`config.mk`:
```
export PLATFORM = ihp-sg13g2
export DESIGN_NAME = instruction_sequencer
export DESIGN_NICKNAME = d
export VERILOG_FILES = /design/src/rtl/instruction_sequencer.sv
export SDC_FILE = /design/constraint.sdc
export NUM_CORES = 1
export LEC_CHECK = 0
export BUFFER_PORTS_ARGS = -buffer_cell sg13g2_buf_4
export CAP_MARGIN = 5
export CORE_MARGIN = 25
export CORE_UTILIZATION = 30
export DETAILED_ROUTE_END_ITERATION = 10
export MAX_ROUTING_LAYER = Metal4
export PLACE_DENSITY = 0.57
export SYNTH_ARGS = -nofsm -noshare
export SYNTH_HDL_FRONTEND = slang
export SYNTH_SLANG_ARGS = --single-unit
```
`constraint.sdc`:
```
create_clock -name Clock -period 1.66 [get_ports Clock]
set_clock_uncertainty 0.1 [all_clocks]
set_input_delay 0.415 -clock Clock [delete_from_list [all_inputs] [get_ports Clock]]
set_output_delay 0.415 -clock Clock [all_outputs]
set_load 0.005 [all_outputs]
```
`src/rtl/instruction_sequencer.sv`:
```
// Multi-cycle instruction sequencer: one-hot enables held for STEPS cycles.
// Optional macro SEQUENCER_ILLEGAL_TRAP_EN makes illegal opcodes trap until reset.
module instruction_sequencer #(
  parameter int OPW = 4,
  parameter int STEPS = 3,
  parameter logic [2**OPW-1:0] VALID_MASK = 16'h93DF
) (
  input  logic                 Clock,
  input  logic                 Resetn,
  input  logic                 Run,
  input  logic [OPW-1:0]       Instr,
  output logic                 Ready,
  output logic [2**OPW-1:0]    En,
  output logic [(STEPS>1 ? $clog2(STEPS) : 1)-1:0] Step,
  output logic                 Busy,
  output logic                 Done,
  output logic                 Illegal
);

  localparam int EW = 2**OPW;
  localparam int SW = (STEPS > 1) ? $clog2(STEPS) : 1;
  localparam logic [SW-1:0] LAST = SW'(STEPS - 1);
  localparam logic [SW-1:0] PENULT = SW'(STEPS - 2);

`ifdef SEQUENCER_ILLEGAL_TRAP_EN
  typedef enum logic [1:0] {
    S_IDLE,
    S_EXEC,
    S_TRAP
  } state_t;
`else
  typedef enum logic [1:0] {
    S_IDLE,
    S_EXEC
  } state_t;
`endif

  state_t          state_q;
  logic [EW-1:0]   en_q;
  logic [SW-1:0]   step_q;
  logic            busy_q;
  logic            done_q;
  logic            ill_q;

  logic            last_step;
  logic            accept;
  logic            legal;

  // Ready depends only on registered state, never on Run/Instr.
  assign last_step = (state_q == S_EXEC) && (step_q == LAST);
  assign Ready     = (state_q == S_IDLE) || last_step;
  assign accept    = Run && Ready;
  assign legal     = VALID_MASK[Instr];

  // Sequencer FSM with registered outputs.
  always_ff @(posedge Clock) begin
    if (!Resetn) begin
      state_q <= S_IDLE;
      en_q    <= '0;
      step_q  <= '0;
      busy_q  <= 1'b0;
      done_q  <= 1'b0;
      ill_q   <= 1'b0;
    end else begin
      unique case (state_q)
`ifdef SEQUENCER_ILLEGAL_TRAP_EN
        S_TRAP: begin
          ill_q <= 1'b1;
        end
`endif
        default: begin
          if (accept && legal) begin
            state_q <= S_EXEC;
            en_q    <= EW'(1) << Instr;
            step_q  <= '0;
            busy_q  <= 1'b1;
            done_q  <= (STEPS == 1);
            ill_q   <= 1'b0;
          end else if (accept) begin
`ifdef SEQUENCER_ILLEGAL_TRAP_EN
            state_q <= S_TRAP;
`else
            state_q <= S_IDLE;
`endif
            en_q    <= '0;
            step_q  <= '0;
            busy_q  <= 1'b0;
            done_q  <= 1'b0;
            ill_q   <= 1'b1;
          end else if (state_q == S_EXEC && !last_step) begin
            step_q  <= step_q + SW'(1);
            done_q  <= (step_q == PENULT);
            ill_q   <= 1'b0;
          end else begin
            state_q <= S_IDLE;
            en_q    <= '0;
            step_q  <= '0;
            busy_q  <= 1'b0;
            done_q  <= 1'b0;
            ill_q   <= 1'b0;
          end
        end
      endcase
    end
  end

  assign En      = en_q;
  assign Step    = step_q;
  assign Busy    = busy_q;
  assign Done    = done_q;
  assign Illegal = ill_q;

endmodule

```
==> flow_summary.yaml, run 1 <==
grt:
  track_usage_pct: 4.07
  grt_pass1_vias: 582
  grt_pass1_wl_mm: 4.05
  antenna_found_initial: 0
  grt_busiest_layer: "Metal2"
  use_metal3_pct: 5.04
  grt_use_metal4_pct: 0.0340
  grt_overflow_total: 0
  use_metal2_pct: 6.83
  grt_max_degree: 8
setup_path:
  crit_type: "flop to primary output"
  start_kind: "flop"
  ff2ff_path_depth: 5
  end_kind: "primary output"
  worstPathMaxFanout: 7
  r2r_setup_slack_ns: 0.49
  required_ns: 1.14
  reg2reg_from: "Step[0]"
  r2r_end: "En[3]"
  critPathArrivalTime_ns: 0.71
timing:
  tns_ns: 0
  drv_fanout: 0
  tightest_slew_ns: 0.234
  min_period_over_period_pct: 73.6
  fin_crit_ns: 1.22
  slew_violations: 0
  hold_viol: 0
  rsz0062_at_grt: "false"
  finalSetupViolations: 0
  hold_slack_ns: 0.195
  fmax_mhz: 818
  fin_ws_ns: 0.438
  max_slew_margin_pct: 90.7
worst_hold_path:
  min_from: "Step[0]"
  hp-class: "flop to flop"
  min_to: "Step[0]"
  hold_depth: 1
routing:
  avgRoutedWirePerCell_um: 23.1
  drt_iter0_markers: 25
  drt-total-wl_mm: 2.72
  drcViolationCount: 0
  drt_first_pass_iters: 4
  routed_via_density: 5.03
  vias: 594
  drt.antenna.violating_nets: 0
clock_network:
  cts_hold_buf: 0
  cts_root_buf: "buf_2"
  clkTransAtPathRegs_ns: 0.04
  cts_resized: 0
  cts_sinks: 16
  htree_levels: 2
  cts_tree: "built"
  cts_buffers: 5
  worstSkewPairLatency_ns: 0.18
  cts_buffer_depth: 2
  postCtsSetupBuffers: 0
final_layout:
  layout_commonest_cell: "buf_4"
  final_cell_mix: "buf_4 (23), dfrbpq_1 (16), tiehi (16)"
  nNetsFinal: 127
  area_growth_pct: 35.6
  drive_above_1_share_pct: 25.4
  diodes: 0
pwr:
  peakVddDrop_mv: 5.43
  p_leak_uw: 0.159
  pwr_density_cell_nw_per_um2: 412
floorplan:
  core_um2: 4190
  die_y_um: 116
  start_util_pct: 31.1
  die_area_um2: 13500
  num_tap_cells: 0
  die_w_um: 116
  io_pins: 29
  row_count: 17
synthesis:
  syn_area_um2: 1310
  yosysTopAreaCell: "dfrbpq_1"
  yosys.cell_types.count: 16
  ys_seq_area_share_pct: 60.0
  synthCells: 76
  avgSynthCellArea_um2: 17.2
  ys_seq_elements: 16
  synth.area.top_cells: "dfrbpq_1 (60%), o21ai_1 (9.0%), nand2_1 (8.3%), nand4_1 (5.0%), nor3_1 (3.5%)"
  yosys.area.top_type_share_pct: 60.0
  yosysWarningCount: 1
flow_run:
  maxCapViolCount: 0
placed_design:
  gp_congestion: 0.599
  port_buffers: 23
  post-place-ws_ns: 0.319
  dpl.hpwl_mm: 2.34
outcome:
  outcome: "completed"
critical path: stages, from the launching register on:
cell and delay [ns]:
dfrbpq_1 0.21, nand2b_2 0.11, nand2_2 0.10, buf_4 0.10
worst max-delay path by stage:
stage,start,to,slack [ns],cells after the start
4_1_cts,Step[0],Ready,0.42,3
3_5_place_dp,Resetn,En[3],0.32,6
6_report,Step[0],Ready,0.44,3
5_1_grt,Step[0],Ready,0.36,3
2_1_floorplan,Resetn,En[0],0.59,5
3_3_place_gp,Resetn,En[2],0.37,6
sequential cells by signal, indices dropped and copies added (netlist names):
name	cells
Step	2
state_q	1
Illegal	1
Done	1
En	11
power breakdown:
group | switching, uW | total, uW | internal [uW]
combinational | 31.9 | 56.5 | 24.5
clock | 79.9 | 139 | 59.4
sequential | 3.74 | 533 | 529
total | 116 | 729 | 613
through the flow:
step / total power (uW) / std cells / utilization (%) / area, um^2
after floorplan: 572 / 95 / - / 1440
after global placement: 595 / 113 / 41.1 / 1730
after detailed placement: 596 / 113 / 41.1 / 1730
after CTS: 732 / 118 / 42.2 / 1770
after global routing: 753 / 118 / 42.2 / 1770
final: 729 / 118 / 42.2 / 1770
cell usage after synthesis:
library cell,instances
nand2b_1,1
tiehi,1
tielo,1
nand2_1,15
nand3_1,2
nor3_1,5
nor2b_1,1
dfrbpq_1,16
buf_8,1
inv_1,5
and4_1,1
nand4_1,6
nand2_2,1
o21ai_1,13
buf_1,6
nand2b_2,1
cells by family (layout without fill, tap and decap cells):
group | Yosys count | count (layout) | synth area share [%]
buffers and inverters | 12 | 35 | 7.22
AOI/OAI and AO/OA | 13 | 13 | 9.03
DFF | 16 | 16 | 60.0
other | 2 | 21 | 1.11
and+or+nand+nor | 33 | 33 | 22.6
final cells by class:
| cell class | count | area [um^2] |
|---|---|---|
| clock buffer | 5 | 45.4 |
| fill | 270 | 2420 |
| inverter | 5 | 27.2 |
| multi-input combinational | 46 | 414 |
| sequential | 16 | 784 |
| tie | 21 | 152 |
| timing repair buffer | 25 | 348 |
per-layer routing:
metal / part of all wire, % / up-vias / wire (um)
Metal1: - / 332 / -
Metal2: 51 / 250 / 1400
Metal3: 47 / 12 / 1270
Metal4: 1.8 / 0 / 48
Metal5: 0 / - / 0
Power figures use the tool's default switching activity.
==> run 2, diff against run 1 <==
PLACE_DENSITY = 0.59   (was 0.57)
clock period = 1.03 ns   (was 1.66 ns; I/O delays follow)
==> flow_summary.yaml, run 2 (same netlist as run 1, synthesis figures left out) <==
outcome:
  violations: "negative setup slack"
  outcome: "finished, violations left"
timing:
  fmax_mhz: 956
  hold_viol: 0
  drv_fanout: 0
  hold_slack_ns: 0.163
  fin_crit_ns: 1.05
  rsz0062_at_grt: "true"
  finalSetupViolations: 1
  tns_ns: -0.0165
  fin_ws_ns: -0.0165
  max_slew_margin_pct: 93.0
  slew_violations: 0
  tightest_slew_ns: 0.176
  min_period_over_period_pct: 102
final_layout:
  final_cell_mix: "buf_4 (24), tiehi (16), dfrbpq_1 (15), nand2_1 (15), o21ai_1 (13)"
  area_growth_pct: 43.7
  nNetsFinal: 137
  largest_register_ffs: 11
  drive_above_1_share_pct: 29.7
  final_cells: 128
  layout_commonest_cell: "buf_4"
  nFillCells: 262
  diodes: 0
worst_hold_path:
  min_from: "Resetn"
  hp-class: "primary input to flop"
  min_to: "Illegal"
  hold_depth: 2
routing:
  drt-total-wl_mm: 2.98
  drcViolationCount: 0
  drt_first_pass_iters: 4
  vias: 646
  drt_iter0_markers: 97
  drt.antenna.violating_nets: 0
  avgRoutedWirePerCell_um: 23.2
  routed_via_density: 5.05
pwr:
  p_leak_uw: 0.154
  peakVddDrop_mv: 2.50
  pwr_density_cell_nw_per_um2: 641
placed_design:
  post-place-ws_ns: 0.0371
  port_buffers: 23
  dp.cells: 117
  gp_congestion: 0.634
  dpl.hpwl_mm: 2.31
clock_network:
  cts_sinks: 16
  clkTransAtPathRegs_ns: 0.06
  cts_buffer_depth: 2
  cts_root_buf: "buf_2"
  cts_hold_buf: 0
  cts_tree: "built"
  cts_buffers: 5
  htree_levels: 2
  worstSkewPairLatency_ns: 0.18
grt:
  grt_pass1_wl_mm: 4.42
  track_usage_pct: 4.53
  grt_overflow_total: 0
  antenna_found_initial: 0
  grt_pass1_vias: 629
  grt_max_degree: 9
floorplan:
  die_area_um2: 13500
  io_pins: 29
  core_um2: 4190
  start_util_pct: 31.1
  num_tap_cells: 0
  die_w_um: 116
  row_count: 17
  die_y_um: 116
setup_path:
  end_kind: "primary output"
  critPathArrivalTime_ns: 0.69
  worstPathMaxFanout: 2
  r2r_end: "En[15]"
  required_ns: 0.67
  r2r_setup_slack_ns: 0.01
  reg2reg_from: "Step[0]"
  start_kind: "flop"
  ff2ff_path_depth: 6
  crit_type: "flop to primary output"
flow_run:
  maxCapViolCount: 0
-- run 2: cell types whose count changed in the layout (fill, tap and decap cells not counted), sizes merged --
| cell | delta |
|---|---|
| buf | +10 |
-- run 2: timing repair --
item / in CTS / in global routing
setup buffers: 3 / 3
gates resized for setup: 3 / 1
endpoints found under the setup margin: 1 / 12
cloned: 0 / 0
pin swaps: 3 / 7
-- run 2: area by class of cell --
class	instances	area (um^2)	area share, %
inverters	5	27.2	1.45
tie cells	21	152	8.12
flip-flops and latches	16	786	41.8
repair buffers	35	454	24.2
multi-input cells	46	414	22.0
clock buffers	5	45.4	2.42
-- run 2: layer usage --
| layer | vias to the layer above | global-route usage, % | wire length, um |
|---|---|---|---|
| Metal4 | 0 | 0 | 168 |
| Metal2 | 269 | 8.53 | 1530 |
| Metal5 | - | - | 0 |
| Metal3 | 29 | 4.93 | 1280 |
| Metal1 | 348 | - | - |
-- run 2: power by group --
| group | internal, uW | switching [uW] |
|---|---|---|
| clock network | 96.0 | 136 |
| logic | 55.3 | 58.8 |
| registers | 853 | 5.67 |
| total | 1000 | 200 |
-- run 2: worst max-delay path, stage by stage (launching register included) --
cell and delay [ns]:
dfrbpq_1 0.19, nand2b_2 0.09, nand2_2 0.07, buf_8 0.09, buf_4 0.07
-- run 2: how the worst max path moves through the flow --
stage,slack (ns),to,start
finish,-0.02,Ready,Step[0]
global route,-0.09,Ready,Step[0]
CTS,-0.02,Ready,Step[0]
detailed placement,0.04,En[0],Resetn
global placement,0.02,En[4],Resetn
floorplan,0.10,En[3],Step[0]
-- run 2: per-stage QoR --
step	cell area [um^2]	util, %	power [uW]
CTS	1840	43.9	1210
global route	1880	44.8	1250
finish	1880	44.8	1200
floorplan	1440	-	921
detailed placement	1760	41.9	966
global placement	1760	41.9	965
